[config.mk]
export PLATFORM = ihp-sg13g2
export DESIGN_NAME = frame_scanout_flat
export DESIGN_NICKNAME = d
export VERILOG_FILES = /design/src/rtl/frame_scanout_pkg.sv /design/src/rtl/frame_scanout_if.sv /design/src/rtl/frame_scanout_colormap.sv /design/src/rtl/frame_scanout.sv /design/src/flat_wrapper.sv
export SDC_FILE = /design/constraint.sdc
export NUM_CORES = 1
export LEC_CHECK = 0
export BUFFER_PORTS_ARGS = -buffer_cell sg13g2_buf_2
export CORE_MARGIN = 25
export CORE_UTILIZATION = 50
export DETAILED_ROUTE_END_ITERATION = 12
export PLACE_DENSITY_LB_ADDON = 0.25
export SLEW_MARGIN = 15
export SYNTH_ARGS = -nofsm -noshare
export SYNTH_HDL_FRONTEND = slang
export SYNTH_HIERARCHICAL = 1
export SYNTH_SLANG_ARGS = --single-unit
export TNS_END_PERCENT = 100
[constraint.sdc]
create_clock -name clock -period 2.6 [get_ports clock]
set_input_delay 0 -clock clock [delete_from_list [all_inputs] [get_ports clock]]
set_output_delay 0 -clock clock [all_outputs]
set_load 0.05 [all_outputs]
[src/rtl/frame_scanout_pkg.sv]
// Shared widths and FSM state type for the frame scan-out block.
package frame_scanout_pkg;
  localparam int ADDR_W = 19;
  localparam int SID_W  = 6;
  localparam int PIX_W  = 8;

  typedef enum logic [1:0] {
    IDLE,
    ISSUE,
    CAPTURE,
    FLUSH
  } state_t;
endpackage

[src/rtl/frame_scanout_if.sv]
// Solver read port plus outgoing pixel stream, bundled for the scan-out block.
interface frame_scanout_if;
  import frame_scanout_pkg::*;

  logic [SID_W-1:0]        rd_solver_id;
  logic [ADDR_W-1:0]       rd_addr;
  logic signed [PIX_W-1:0] rd_data;
  logic                    pix_valid;
  logic                    pix_ready;
  logic [PIX_W-1:0]        pix_data;
  logic                    pix_sof;
  logic                    pix_eol;

  modport master (
    output rd_solver_id, rd_addr, pix_valid, pix_data, pix_sof, pix_eol,
    input  rd_data, pix_ready
  );

  modport slave (
    input  rd_solver_id, rd_addr, pix_valid, pix_data, pix_sof, pix_eol,
    output rd_data, pix_ready
  );
endinterface

[src/rtl/frame_scanout_colormap.sv]
// RGB332 colour mapping of signed solver data; negative (in-set) values map to black.
module scanout_colormap
  import frame_scanout_pkg::*;
(
  input  logic signed [PIX_W-1:0] raw,
  output logic [PIX_W-1:0]        rgb
);
  always_comb begin
    rgb = '0;
    if (!raw[PIX_W-1]) rgb = {raw[2:0], raw[5:3], raw[6], raw[6]};
  end
endmodule

[src/rtl/frame_scanout.sv]
// Raster-order frame scan-out from the solver RAMs onto a valid/ready pixel stream.
// Optional RGB332 output mapping is enabled by defining SCANOUT_COLORMAP_EN.
module frame_scanout
  import frame_scanout_pkg::*;
#(
  parameter int NUM_SOLVERS = 1,
  parameter int WIDTH       = 640,
  parameter int HEIGHT      = 480
) (
  input  logic             clock,
  input  logic             reset,
  input  logic             start,
  input  logic             solver_done,
  output logic             busy,
  output logic             frame_done,
  frame_scanout_if.master  bus
);
  state_t            state;
  logic [ADDR_W-1:0] x, y, addr;
  logic [SID_W-1:0]  sid;
  logic              pix_valid, pix_sof, pix_eol;
  logic [PIX_W-1:0]  pix_data, pix_next;
  logic              slot_free, pop, last_pix;

`ifdef SCANOUT_COLORMAP_EN
  scanout_colormap u_colormap (
    .raw (bus.rd_data),
    .rgb (pix_next)
  );
`else
  assign pix_next = bus.rd_data;
`endif

  assign pop       = pix_valid & bus.pix_ready;
  assign slot_free = !pix_valid | bus.pix_ready;
  assign last_pix  = (x == ADDR_W'(WIDTH - 1)) && (y == ADDR_W'(HEIGHT - 1));
  assign busy      = (state != IDLE);

  assign bus.rd_solver_id = sid;
  assign bus.rd_addr      = addr;
  assign bus.pix_valid    = pix_valid;
  assign bus.pix_data     = pix_data;
  assign bus.pix_sof      = pix_sof;
  assign bus.pix_eol      = pix_eol;

  always_ff @(posedge clock or negedge reset) begin
    if (!reset) begin
      state      <= IDLE;
      x          <= '0;
      y          <= '0;
      sid        <= '0;
      addr       <= '0;
      pix_valid  <= 1'b0;
      pix_data   <= '0;
      pix_sof    <= 1'b0;
      pix_eol    <= 1'b0;
      frame_done <= 1'b0;
    end else begin
      frame_done <= 1'b0;
      if (state != IDLE && !solver_done) begin
        state     <= IDLE;
        pix_valid <= 1'b0;
      end else begin
        // A pop clears the slot unless CAPTURE refills it on the same edge.
        if (pop) pix_valid <= 1'b0;
        case (state)
          IDLE: begin
            if (start && solver_done) begin
              x     <= '0;
              y     <= '0;
              sid   <= '0;
              addr  <= '0;
              state <= ISSUE;
            end
          end
          ISSUE: state <= CAPTURE;
          CAPTURE: begin
            if (slot_free) begin
              pix_valid <= 1'b1;
              pix_data  <= pix_next;
              pix_sof   <= (x == '0) && (y == '0);
              pix_eol   <= (x == ADDR_W'(WIDTH - 1));
              if (sid == SID_W'(NUM_SOLVERS - 1)) begin
                sid  <= '0;
                addr <= addr + 1'b1;
              end else begin
                sid <= sid + 1'b1;
              end
              if (x == ADDR_W'(WIDTH - 1)) begin
                x <= '0;
                y <= y + 1'b1;
              end else begin
                x <= x + 1'b1;
              end
              state <= last_pix ? FLUSH : ISSUE;
            end
          end
          FLUSH: begin
            if (slot_free) begin
              frame_done <= 1'b1;
              state      <= IDLE;
            end
          end
          default: state <= IDLE;
        endcase
      end
    end
  end
endmodule

[src/flat_wrapper.sv]
// flat-port wrapper written by rule: the top's interface ports become plain ports
module frame_scanout_flat import frame_scanout_pkg::*;
#(
  parameter int NUM_SOLVERS = 1,
  parameter int WIDTH       = 640,
  parameter int HEIGHT      = 480
)
  (clock, reset, start, solver_done, busy, frame_done, bus_rd_solver_id, bus_rd_addr, bus_pix_valid, bus_pix_data, bus_pix_sof, bus_pix_eol, bus_rd_data, bus_pix_ready);
  frame_scanout_if bus_i ();
  input  logic clock;
  input  logic reset;
  input  logic start;
  input  logic solver_done;
  output logic busy;
  output logic frame_done;
  output wire logic [$bits(bus_i.rd_solver_id)-1:0] bus_rd_solver_id;
  output wire logic [$bits(bus_i.rd_addr)-1:0] bus_rd_addr;
  output wire logic [$bits(bus_i.pix_valid)-1:0] bus_pix_valid;
  output wire logic [$bits(bus_i.pix_data)-1:0] bus_pix_data;
  output wire logic [$bits(bus_i.pix_sof)-1:0] bus_pix_sof;
  output wire logic [$bits(bus_i.pix_eol)-1:0] bus_pix_eol;
  input wire logic [$bits(bus_i.rd_data)-1:0] bus_rd_data;
  input wire logic [$bits(bus_i.pix_ready)-1:0] bus_pix_ready;
  assign bus_rd_solver_id = bus_i.rd_solver_id;
  assign bus_rd_addr = bus_i.rd_addr;
  assign bus_pix_valid = bus_i.pix_valid;
  assign bus_pix_data = bus_i.pix_data;
  assign bus_pix_sof = bus_i.pix_sof;
  assign bus_pix_eol = bus_i.pix_eol;
  assign bus_i.rd_data = bus_rd_data;
  assign bus_i.pix_ready = bus_pix_ready;
  frame_scanout #(.NUM_SOLVERS(NUM_SOLVERS), .WIDTH(WIDTH), .HEIGHT(HEIGHT)) u_core (.clock(clock), .reset(reset), .start(start), .solver_done(solver_done), .busy(busy), .frame_done(frame_done), .bus(bus_i));
endmodule
# Word-level counts from Yosys, hierarchy flattened

Index checks and enable logic that the tools add are counted.

Add/subtract/negate cells: 4
Reductions and logical operators: 17
Equal/unequal tests: 12
Bitwise gates (word level): 3
Mux-type cells: 27

Operators by type and width:

| kind                                                   | number |
|---|---|
| two-way mux 19 bit                                     | 7 |
| case mux 19 bit (2 select lines)                       | 3 |
| adder 19 x 1 -> 19 bit (second input constant)         | 3 |
| zero test 19 bit                                       | 2 |
| == test 19 x 10 -> 1 bit (second input constant)       | 1 |
| == test 19 x 9 -> 1 bit (second input constant)        | 1 |
| two-way mux 6 bit                                      | 3 |
| case mux 6 bit (2 select lines)                        | 1 |
| two-way mux 2 bit                                      | 5 |
| AND reduction 5 bit                                    | 2 |
| inequality test 3 x 1 -> 1 bit (second input constant) | 3 |
| inequality test 2 x 1 -> 1 bit (second input constant) | 4 |
| case mux 2 bit (4 select lines)                        | 1 |
| two-way mux 1 bit                                      | 7 |
| adder 6 x 1 -> 6 bit (second input constant)           | 1 |
| zero test 6 bit                                        | 1 |
| AND reduction 3 bit                                    | 2 |
| == test 2 bit (second input constant)                  | 2 |
| logical AND 1 bit                                      | 4 |
| AND reduction 4 bit                                    | 1 |
| nonzero test 2 bit                                     | 2 |
| == test 2 x 1 -> 1 bit (second input constant)         | 1 |
| zero test 1 bit                                        | 2 |
| zero test 2 bit                                        | 1 |
| 3 further kinds                                        | 3 |

Logic and storage cells: 73
Output and inout bits: 38
Bits of input ports: 13
Flip-flop bits (word level): 77

# Depth between registers and ports, before layout

Gate-level depths: netlist of run 1.

Depth after elaboration: 6
Depth in mapped cells: 10
Mapped depth without buffers: 5

# Least setup slack after synthesis of run 1

OpenSTA, ideal clock, no wires.

Kind: reg2reg
Start: reg u_core.sid[0] (netlist: u_core/bus.rd_solver_id[0])
End: reg u_core.addr[16] (netlist: u_core/bus.rd_addr[16])
Stages on the path, launching flop included: 9
Buffers on the path: 3
Required time: 2.476 ns
Clock period less this slack: 1.344 ns
Path slack: 1.256 ns
Arrival time: 1.220 ns
Library setup time: 0.124 ns
Path through: dfrbpq_1 > buf_4 > nor4_1 > a21oi_1 > buf_4 > buf_4 > nor4_1 > xnor2_1 > nor2_1

Cells in the longest elaborated chain, start to end: 3

Ends and longest elaborated chain:

| item                                     | RTL line            | source |
|---|---|---|
| from (decl)                              | frame_scanout.sv:20 | `logic [SID_W-1:0] sid;` |
| from (signal assigned)                   | frame_scanout.sv:87 | `sid <= sid + 1'b1;` |
| zero test 6 bit                          | frame_scanout.sv:83 | `if (sid == SID_W'(NUM_SOLVERS - 1)) begin` |
| inequality test 2 x 1 -> 1 bit (no line) | n/a                 |  |
| AND reduction 5 bit (no line)            | n/a                 |  |
| to (signal assigned)                     | frame_scanout.sv:85 | `addr <= addr + 1'b1;` |
| to (decl)                                | frame_scanout.sv:19 | `logic [ADDR_W-1:0] x, y, addr;` |

Every way passes these cells.
A chain may end at the register's enable or synchronous reset.

# Worst setup path in the final report of run 1

Start: reg u_core.state[1]
End: reg u_core.y[12]

Cells in the longest elaborated chain, start to end: 4
Elaborated cells between the ends (all ways): 11
Those cells by class: eq/ne: 4; mux: 1; bitwise: 1; reduce/logical: 5

Ends and longest elaborated chain:

| item                                                                        | RTL line            | source |
|---|---|---|
| from (decl)                                                                 | frame_scanout.sv:18 | `state_t state;` |
| from (signal assigned)                                                      | frame_scanout.sv:95 | `state <= last_pix ? FLUSH : ISSUE;` |
| parallel branches: the longest is 4 deep, another holds AND reduction 5 bit | n/a                 |  |
| to (signal assigned)                                                        | frame_scanout.sv:91 | `y <= y + 1'b1;` |
| to (decl)                                                                   | frame_scanout.sv:19 |  |

Parallel ways; which one is timed is not known.

==> impl_metrics.tcl, run 1 <==
set metrics [dict create \
    setup_viol 0 \
    ios 51 \
    pre_cts_ws_ns 0.8493 \
    path_common_cell "buf_1" \
    wirelength_um 13680 \
    cap_violations 0 \
    drive_gt1_share_pct 14.99 \
    cp_cell_sequence "buf_1 -> or2_1 -> nand3_1 -> or3_1 -> buf_1 -> buf_1 -> or3_2 -> a21oi_1" \
    fin_util_pct 56.14 \
    status "complete, but fails checks" \
    cp.required_ns 2.81 \
    violations "max-fanout violations" \
    reg2reg_from "u_core/state[1]" \
    cts_sinks 77 \
    crit_type "reg -> reg" \
    fin_ws_ns 0.7918 \
    ctsRootBufferMaster "buf_4" \
    p_leak_nw 452.4 \
    vias_per_cell 6.536 \
    max_slew.worst_pin.slew_ns 0.6032 \
    die_h_um 173.8 \
    netlist_area_mm2 0.007668 \
    final_cell_mix "77 x dfrbpq_1, 50 x buf_2, 43 x nor2_1" \
    synth_warnings 4 \
    fmax_ghz 0.5531 \
    period_minus_slack_ns 1.808 \
    gp_routability_congestion 0.5015 \
    grt_max_degree 17 \
    insertion_delay_ns 0.34 \
    nWellTaps 0 \
    mostFrequentLayoutCell "dfrbpq_1" \
    synthDistinctLibCells 32 \
    cts_tree "built" \
    rsz0062_at_grt "false" \
    placed_cells 474 \
    cts_buffers 17 \
    ys_seq_area_share_pct 49.20 \
    start_util_pct 51.39 \
    post_layout_nonfiller_instances 507 \
    area_growth_pct 9.252 \
    power_mw 2.970 \
    min_from "bus_rd_data[7]" \
    port_buffers 50 \
    die_width_um 173.8 \
    ys_seq_elements 77 \
    num_antenna_cells 0 \
    dieArea_mm2 0.03022 \
    drv_fanout 1 \
    dp_hpwl_um 10130 \
    start_kind "flop" \
    grt_use_total_pct 6.274 \
    antenna_found_initial 0 \
    coreArea_mm2 0.01492 \
    dr.pass1.iters 4 \
    crit_path_start "u_core/state[1]" \
    grt_pass1_wl_um 22370 \
    final_hold_viol_count 0 \
    drc 0 \
    drt-initial-drc-count 148 \
    reg2reg_setup_slack_ns 0.79 \
    path_clk_slew_ns 0.03 \
    cpMaxStageDelayCell "nand3_1" \
    max_stage_delay_ns 0.33 \
    fin_worst_skew_ns 0.006750 \
    worstPathMaxFanout 8 \
    layout.nets 519 \
    ir_worst_vdd_mv 7.587 \
    synth_nets 443 \
    drv_slew 0 \
    power_density_mw_per_mm2 354.6 \
    fin_crit_sh_pct 69.54 \
    fin_setup_tns_ns 0 \
    synth_cells 430 \
    hp-class "in -> reg" \
    routedWlPerCell_um 26.98 \
    ant_nets 0 \
    placementRows 32 \
    syn_avg_cell_area_um2 17.83 \
    cp-end-kind "flop" \
    grt_pass1_vias 3488 \
    cp.arrival_ns 2.01 \
    slew_headroom_pct 75.94 \
    cts_setup_buffers 0 \
    h-tree-depth 4 \
    ys.flop_type "dfrbpq_1" \
    clock_path_buffers 2 \
    grt-ovfl-total 0 \
    vias 3314 \
]
[worst max-delay path, delay by kind of cell, from the launching register on]
kind                   cells  cell delay (ns)
and+or+nand+nor            4             0.95
AOI/OAI and AO/OA          1             0.07
DFF                        1             0.20
buffers and inverters      3             0.45
[per-stage QoR]
step | instance area, um^2 | hold WS, ns
after floorplan | 7668 | 0.09701
after global placement | 7757 | 0.1909
after detailed placement | 7757 | 0.1927
after CTS | 8377 | 0.2061
after global routing | 8377 | 0.1940
final | 8377 | 0.2205
[power by group]
group | internal [mW] | switching, mW
sequential | 1.75 | 0.0569
combinational | 0.135 | 0.258
clock | 0.467 | 0.308
total | 2.35 | 0.623
[state kept, by name, summed over array words and instances, names as in the netlist, 2 cells and up]
name / flops
u_core/bus.rd_addr: 19
u_core/bus.rd_solver_id: 6
u_core/bus.pix_data: 8
u_core/y: 19
u_core/x: 19
u_core/state: 2
[area by class of cell]
class	instances	area, um^2
clock buffers	17	391.9
clock inverters	3	16.33
fillers	810	6545
inverters	9	48.99
multi-input cells	303	3228
flip-flops and latches	77	3772
repair buffers	98	919.9
[layer usage]
metal	GRT usage, %	wire length (um)	vias up
Metal5	0	0	-
Metal4	0	291	0
Metal3	9.886	5974	56
Metal2	15.86	7413	1547
Metal1	-	-	1711
[synthesized netlist by cell type, types with 9 or more instances]
cell,count,area share (%)
o21ai_1,24,2.8
xor2_1,15,2.8
dfrbpq_1,77,49
nor3_1,12,1.4
nand3_1,26,3.1
buf_8,13,4.0
xnor2_1,24,4.5
mux2_1,10,2.4
buf_1,9,0.85
nor2_1,43,4.1
nand4_1,20,2.8
nor4_1,23,3.3
nand2_1,23,2.2
and4_1,10,1.9
buf_2,11,1.3
a21oi_1,17,2.0
inv_1,9,0.64
[logic make-up (layout without fill, tap and decap cells)]
family / Yosys count / in the layout / synth area share [%]
compound gates: 48 / 48 / 6.010
xor+xnor: 39 / 39 / 7.383
buf+inv: 50 / 127 / 8.708
flops: 77 / 77 / 49.20
mux: 10 / 10 / 2.366
simple gates: 206 / 206 / 26.34
[timing repair]
item,CTS,global route
gates resized for setup,0,0
endpoints found under the hold margin,18,0
hold buffers,13,0
[path summary, 6_finish.rpt]
check                                    endpoint  depth (start not counted)
max reg2reg                          u_core/y[12]                          8
min                        u_core/bus.pix_data[7]                          3
max in group asynchronous             u_core/x[9]                          5
min in group asynchronous      u_core/bus.pix_eol                          2
max                                  u_core/y[12]                          8
min reg2reg                    u_core/bus.pix_eol                          1
Note: power is estimated with default switching activity, not from simulation.
==> run 2, diff against run 1 <==
==> constraint.sdc (replaced) <==
create_clock -name clock -period 1.65 [get_ports clock]
set_input_delay 0 -clock clock [delete_from_list [all_inputs] [get_ports clock]]
set_output_delay 0 -clock clock [all_outputs]
set_load 0.05 [all_outputs]
==> impl_metrics.tcl, run 2 (same netlist as run 1, synthesis figures left out) <==
set metrics [dict create \
    die_width_um 173.8 \
    h-tree-depth 4 \
    vias 3366 \
    coreArea_mm2 0.01492 \
    crit_type "reg -> reg" \
    dieArea_mm2 0.03022 \
    start_util_pct 51.39 \
    p_sw_mw 0.9612 \
    grt_pass1_wl_um 22160 \
    fin_worst_skew_ns 0.004058 \
    cp.arrival_ns 1.65 \
    pwr-share-comb_pct 13.2 \
    path_delay_family "simple AND/OR/NAND/NOR gates" \
    cp_cell_sequence "nor4_1 -> a21oi_1 -> buf_1 -> nor4_1 -> xnor2_1 -> nor2_1" \
    worstPathMaxFanout 7 \
    cp.required_ns 1.86 \
    p_int_mw 3.701 \
    period_minus_slack_ns 1.441 \
    drt-initial-drc-count 315 \
    cp_num_buf_inv 1 \
    drv_slew 0 \
    rsz0062_at_grt "false" \
    wl_metal4_um 414 \
    drc 0 \
    final_cell_mix "77 x dfrbpq_1, 53 x buf_2, 47 x buf_1" \
    cts_tree "built" \
    nWellTaps 0 \
    ir_worst_vdd_mv 5.558 \
    dp_hpwl_um 10230 \
    fin_setup_tns_ns 0 \
    area_growth_pct 10.53 \
    mostFrequentLayoutCell "dfrbpq_1" \
    grt_use_total_pct 6.187 \
    path_clk_slew_ns 0.03 \
    start_kind "flop" \
    max_slew.worst_pin.slew_ns 0.3256 \
    pre_cts_ws_ns 0.2150 \
    max_stage_delay_ns 0.28 \
    fin_crit_sh_pct 87.36 \
    cp-end-kind "flop" \
    cts_buffers 17 \
    wirelength_um 13480 \
    slew_headroom_pct 87.01 \
    drv_fanout 1 \
    cap_violations 0 \
    cts_sinks 77 \
    wl_metal3_um 6078 \
    grt-ovfl-total 0 \
    cts_setup_buffers 0 \
    path_common_cell "nor4_1" \
    pwr-share-seq_pct 61.0 \
    ant_nets 0 \
    grt_pass1_vias 3527 \
    nFillCells 779 \
    port_buffers 50 \
    routedWlPerCell_um 25.87 \
    insertion_delay_ns 0.33 \
    drive_gt1_share_pct 15.16 \
    metal2Wirelength_um 6987 \
    swShare_pct 20.62 \
    placementRows 32 \
    setup_viol 0 \
    grt_max_degree 17 \
    clkPwrFrac_pct 25.8 \
    fin_ws_ns 0.2086 \
    violations "max-fanout violations" \
    gp_routability_congestion 0.5007 \
    hp-class "in -> reg" \
    status "complete, but fails checks" \
    fmax_ghz 0.6938 \
    dr.pass1.iters 4 \
    cpMaxStageDelayCell "a21oi_1" \
    die_h_um 173.8 \
    clock_path_buffers 2 \
    layout.nets 533 \
    power_density_mw_per_mm2 550.1 \
    antenna_found_initial 0 \
    ios 51 \
    final_hold_viol_count 0 \
    vias_per_cell 6.461 \
    num_antenna_cells 0 \
    ctsRootBufferMaster "buf_4" \
    p_leak_nw 451.5 \
]
## run 2: changes by cell type in the layout (fill, tap and decap cells not counted), sizes merged
cell	change
dlygate4sd3	-1
buf	+15
## run 2: timing repair
action,in CTS,in global routing
resized for setup,0,0
hold buffers,12,0
hold endpoints to repair,17,0
## run 2: metrics by stage
step / instances / hold slack [ns] / area [um^2] / power, mW / util, %
finish: 521 / 0.2229 / 8475 / 4.662 / 56.80
global route: 521 / 0.1983 / 8475 / 4.837 / 56.80
CTS: 521 / 0.2057 / 8475 / 4.712 / 56.80
detailed placement: 489 / 0.1917 / 7871 / 3.476 / 52.75
global placement: 489 / 0.1918 / 7871 / 3.465 / 52.75
floorplan: 430 / 0.09701 / 7668 / 3.318 / -
## run 2: power groups by stage
| stage | clock [mW] | combinational [mW] | sequential, mW |
|---|---|---|---|
| 2_1_floorplan | 0 | 0.284 | 3.03 |
| 3_3_place_gp | 0 | 0.603 | 2.86 |
| 3_5_place_dp | 0 | 0.608 | 2.87 |
| 4_1_cts | 1.24 | 0.627 | 2.84 |
| 5_1_grt | 1.31 | 0.667 | 2.86 |
| 6_report | 1.20 | 0.616 | 2.84 |
## run 2: worst paths after layout
| check | slack (ns) | start | cells past startpoint | endpoint |
|---|---|---|---|---|
| max | 0.21 | u_core/bus.rd_solver_id[1] | 6 | u_core/bus.rd_addr[17] |
| min | 0.22 | bus_rd_data[7] | 3 | u_core/bus.pix_data[7] |
| max reg2reg | 0.21 | u_core/bus.rd_solver_id[1] | 6 | u_core/bus.rd_addr[17] |
| min reg2reg | 0.32 | u_core/bus.pix_data[5] | 1 | u_core/bus.pix_data[5] |
| max in group asynchronous | 0.85 | reset | 4 | u_core/y[7] |
| min in group asynchronous | 0.28 | reset | 2 | u_core/bus.rd_addr[8] |
## run 2: worst register-to-register path: cells and delay by family (launching register included)
kind / cells / stage delay (ns)
buf+inv: 1 / 0.18
flops: 1 / 0.23
xor+xnor: 1 / 0.14
compound gates: 1 / 0.28
simple gates: 3 / 0.50
## run 2: final cells by class
type / count / area, um^2 / area share (%)
flip-flops and latches: 77 / 3772 / 44.51
multi-input cells: 303 / 3228 / 38.09
repair buffers: 112 / 1018 / 12.01
clock buffers: 17 / 391.9 / 4.624
inverters: 9 / 48.99 / 0.5780
clock inverters: 3 / 16.33 / 0.1927
## run 2: layer usage
metal | part of all wire, % | global-route usage, %
Metal4 | 3.1 | 0.05819
Metal2 | 52 | 15.42
Metal5 | 0 | 0
Metal3 | 45 | 9.874
==> run 3, diff against run 2 <==
==> constraint.sdc (replaced) <==
create_clock -name clock -period 1.7 [get_ports clock]
set_input_delay 0 -clock clock [delete_from_list [all_inputs] [get_ports clock]]
set_output_delay 0 -clock clock [all_outputs]
set_load 0.05 [all_outputs]
==> impl_metrics.tcl, run 3 (same netlist as run 1, synthesis figures left out) <==
set metrics [dict create \
    vias 3299 \
    insertion_delay_ns 0.34 \
    cp.arrival_ns 1.69 \
    layout.nets 525 \
    die_h_um 173.8 \
    dp_hpwl_um 10310 \
    cp.required_ns 1.91 \
    ir_worst_vdd_mv 7.907 \
    drive_gt1_share_pct 16.37 \
    cp_cell_sequence "nor4_1 -> a21oi_1 -> buf_2 -> nor4_1 -> xnor2_1 -> nor2_1" \
    worstPathMaxFanout 8 \
    cts.repair.resized 0 \
    rsz0062_at_grt "false" \
    vias_per_cell 6.431 \
    power_density_mw_per_mm2 539.0 \
    wirelength_um 13600 \
    num_antenna_cells 0 \
    hp-class "in -> reg" \
    reg2reg_setup_slack_ns 0.23 \
    die_width_um 173.8 \
    ant_nets 0 \
    crit_type "reg -> reg" \
    slew_headroom_pct 84.66 \
    area_growth_pct 9.773 \
    ios 51 \
    final_hold_viol_count 0 \
    fin_worst_skew_ns 0.003270 \
    path_clk_slew_ns 0.03 \
    cp-end-kind "flop" \
    crit_path_start "u_core/bus.rd_solver_id[1]" \
    dieArea_mm2 0.03022 \
    coreArea_mm2 0.01492 \
    fin_setup_tns_ns 0 \
    final_cell_mix "77 x dfrbpq_1, 58 x buf_2, 43 x nor2_1" \
    start_kind "flop" \
    drt-initial-drc-count 228 \
    cap_violations 0 \
    placementRows 32 \
    port_buffers 50 \
    status "complete, but fails checks" \
    routedWlPerCell_um 26.51 \
    cpMaxStageDelayCell "a21oi_1" \
    nWellTaps 0 \
    drv_fanout 1 \
    drv_slew 0 \
    cts_buffers 17 \
    fmax_ghz 0.6794 \
    placed_cells 482 \
    power_mw 4.537 \
    reg2reg_from "u_core/bus.rd_solver_id[1]" \
    grt_pass1_vias 3393 \
    grt_max_degree 17 \
    max_slew.worst_pin.slew_ns 0.3845 \
    path_common_cell "nor4_1" \
    h-tree-depth 4 \
    nFillCells 798 \
    start_util_pct 51.39 \
    min_from "start" \
    grt-ovfl-total 0 \
    period_minus_slack_ns 1.472 \
    fin_crit_sh_pct 86.58 \
    setup_viol 0 \
    p_leak_nw 451.6 \
    mostFrequentLayoutCell "dfrbpq_1" \
    post_layout_nonfiller_instances 513 \
    cts_tree "built" \
    violations "max-fanout violations" \
    clock_path_buffers 2 \
    cts_sinks 77 \
    max_stage_delay_ns 0.30 \
    ctsRootBufferMaster "buf_4" \
    gp_routability_congestion 0.4980 \
    antenna_found_initial 0 \
    grt_pass1_wl_um 22130 \
    drc 0 \
    dr.pass1.iters 4 \
    grt_use_total_pct 6.274 \
]
## run 3: cell count changes in the layout (fill, tap and decap cells not counted), sizes merged
cell / before / now
buf: 117 / 110
dlygate4sd3: 12 / 11
## run 3: stage by stage
stage	area (um^2)	worst slack [ns]	hold slack (ns)	utilization [%]
final	8417	0.2282	0.009385	56.41
after global routing	8417	0.07362	0.01027	56.41
after CTS	8417	0.2215	0.0007966	56.41
after detailed placement	7829	0.2401	0.1920	52.47
after global placement	7829	0.2892	0.1912	52.47
after floorplan	7668	0.3564	0.09701	-
## run 3: final timing paths
kind	end	cells after the start
worst min-delay path	u_core/y[10]	4
worst max register to register	u_core/bus.rd_addr[13]	6
worst max-delay path	u_core/bus.rd_addr[13]	6
max in group asynchronous	u_core/bus.rd_solver_id[2]	5
worst min register to register	u_core/bus.pix_eol	1
min in group asynchronous	u_core/bus.rd_addr[6]	2
## run 3: metal layers
layer	wire length, um	share of wire [%]	track usage [%]	up-vias
Metal5	0	0	0	-
Metal4	197	1.4	0	0
Metal3	5829	43	9.387	40
Metal2	7571	56	16.50	1529
Metal1	-	-	-	1730
## run 3: critical path: cells and delay by family (launching register included)
| kind | cells | cell delay (ns) |
|---|---|---|
| compound gates | 1 | 0.30 |
| buf+inv | 1 | 0.18 |
| simple gates | 3 | 0.50 |
| flops | 1 | 0.22 |
| xor+xnor | 1 | 0.14 |
## run 3: layout make-up
class                      count  area (um^2)  area share (%)
sequential                    77         3772           44.82
multi-input combinational    303         3228           38.35
timing repair buffer         104        959.8           11.40
clock buffer                  17        391.9           4.656
inverter                       9        48.99          0.5820
clock inverter                 3        16.33          0.1940
## run 3: repair_timing
| action | in CTS | in global routing |
|---|---|---|
| setup buffers | 0 | 0 |
| hold buffers | 11 | 0 |
| hold endpoints to repair | 14 | 0 |
## run 3: report_power, final
part / switching [mW] / internal, mW
clock: 0.463 / 0.714
combinational: 0.393 / 0.208
sequential: 0.0878 / 2.67
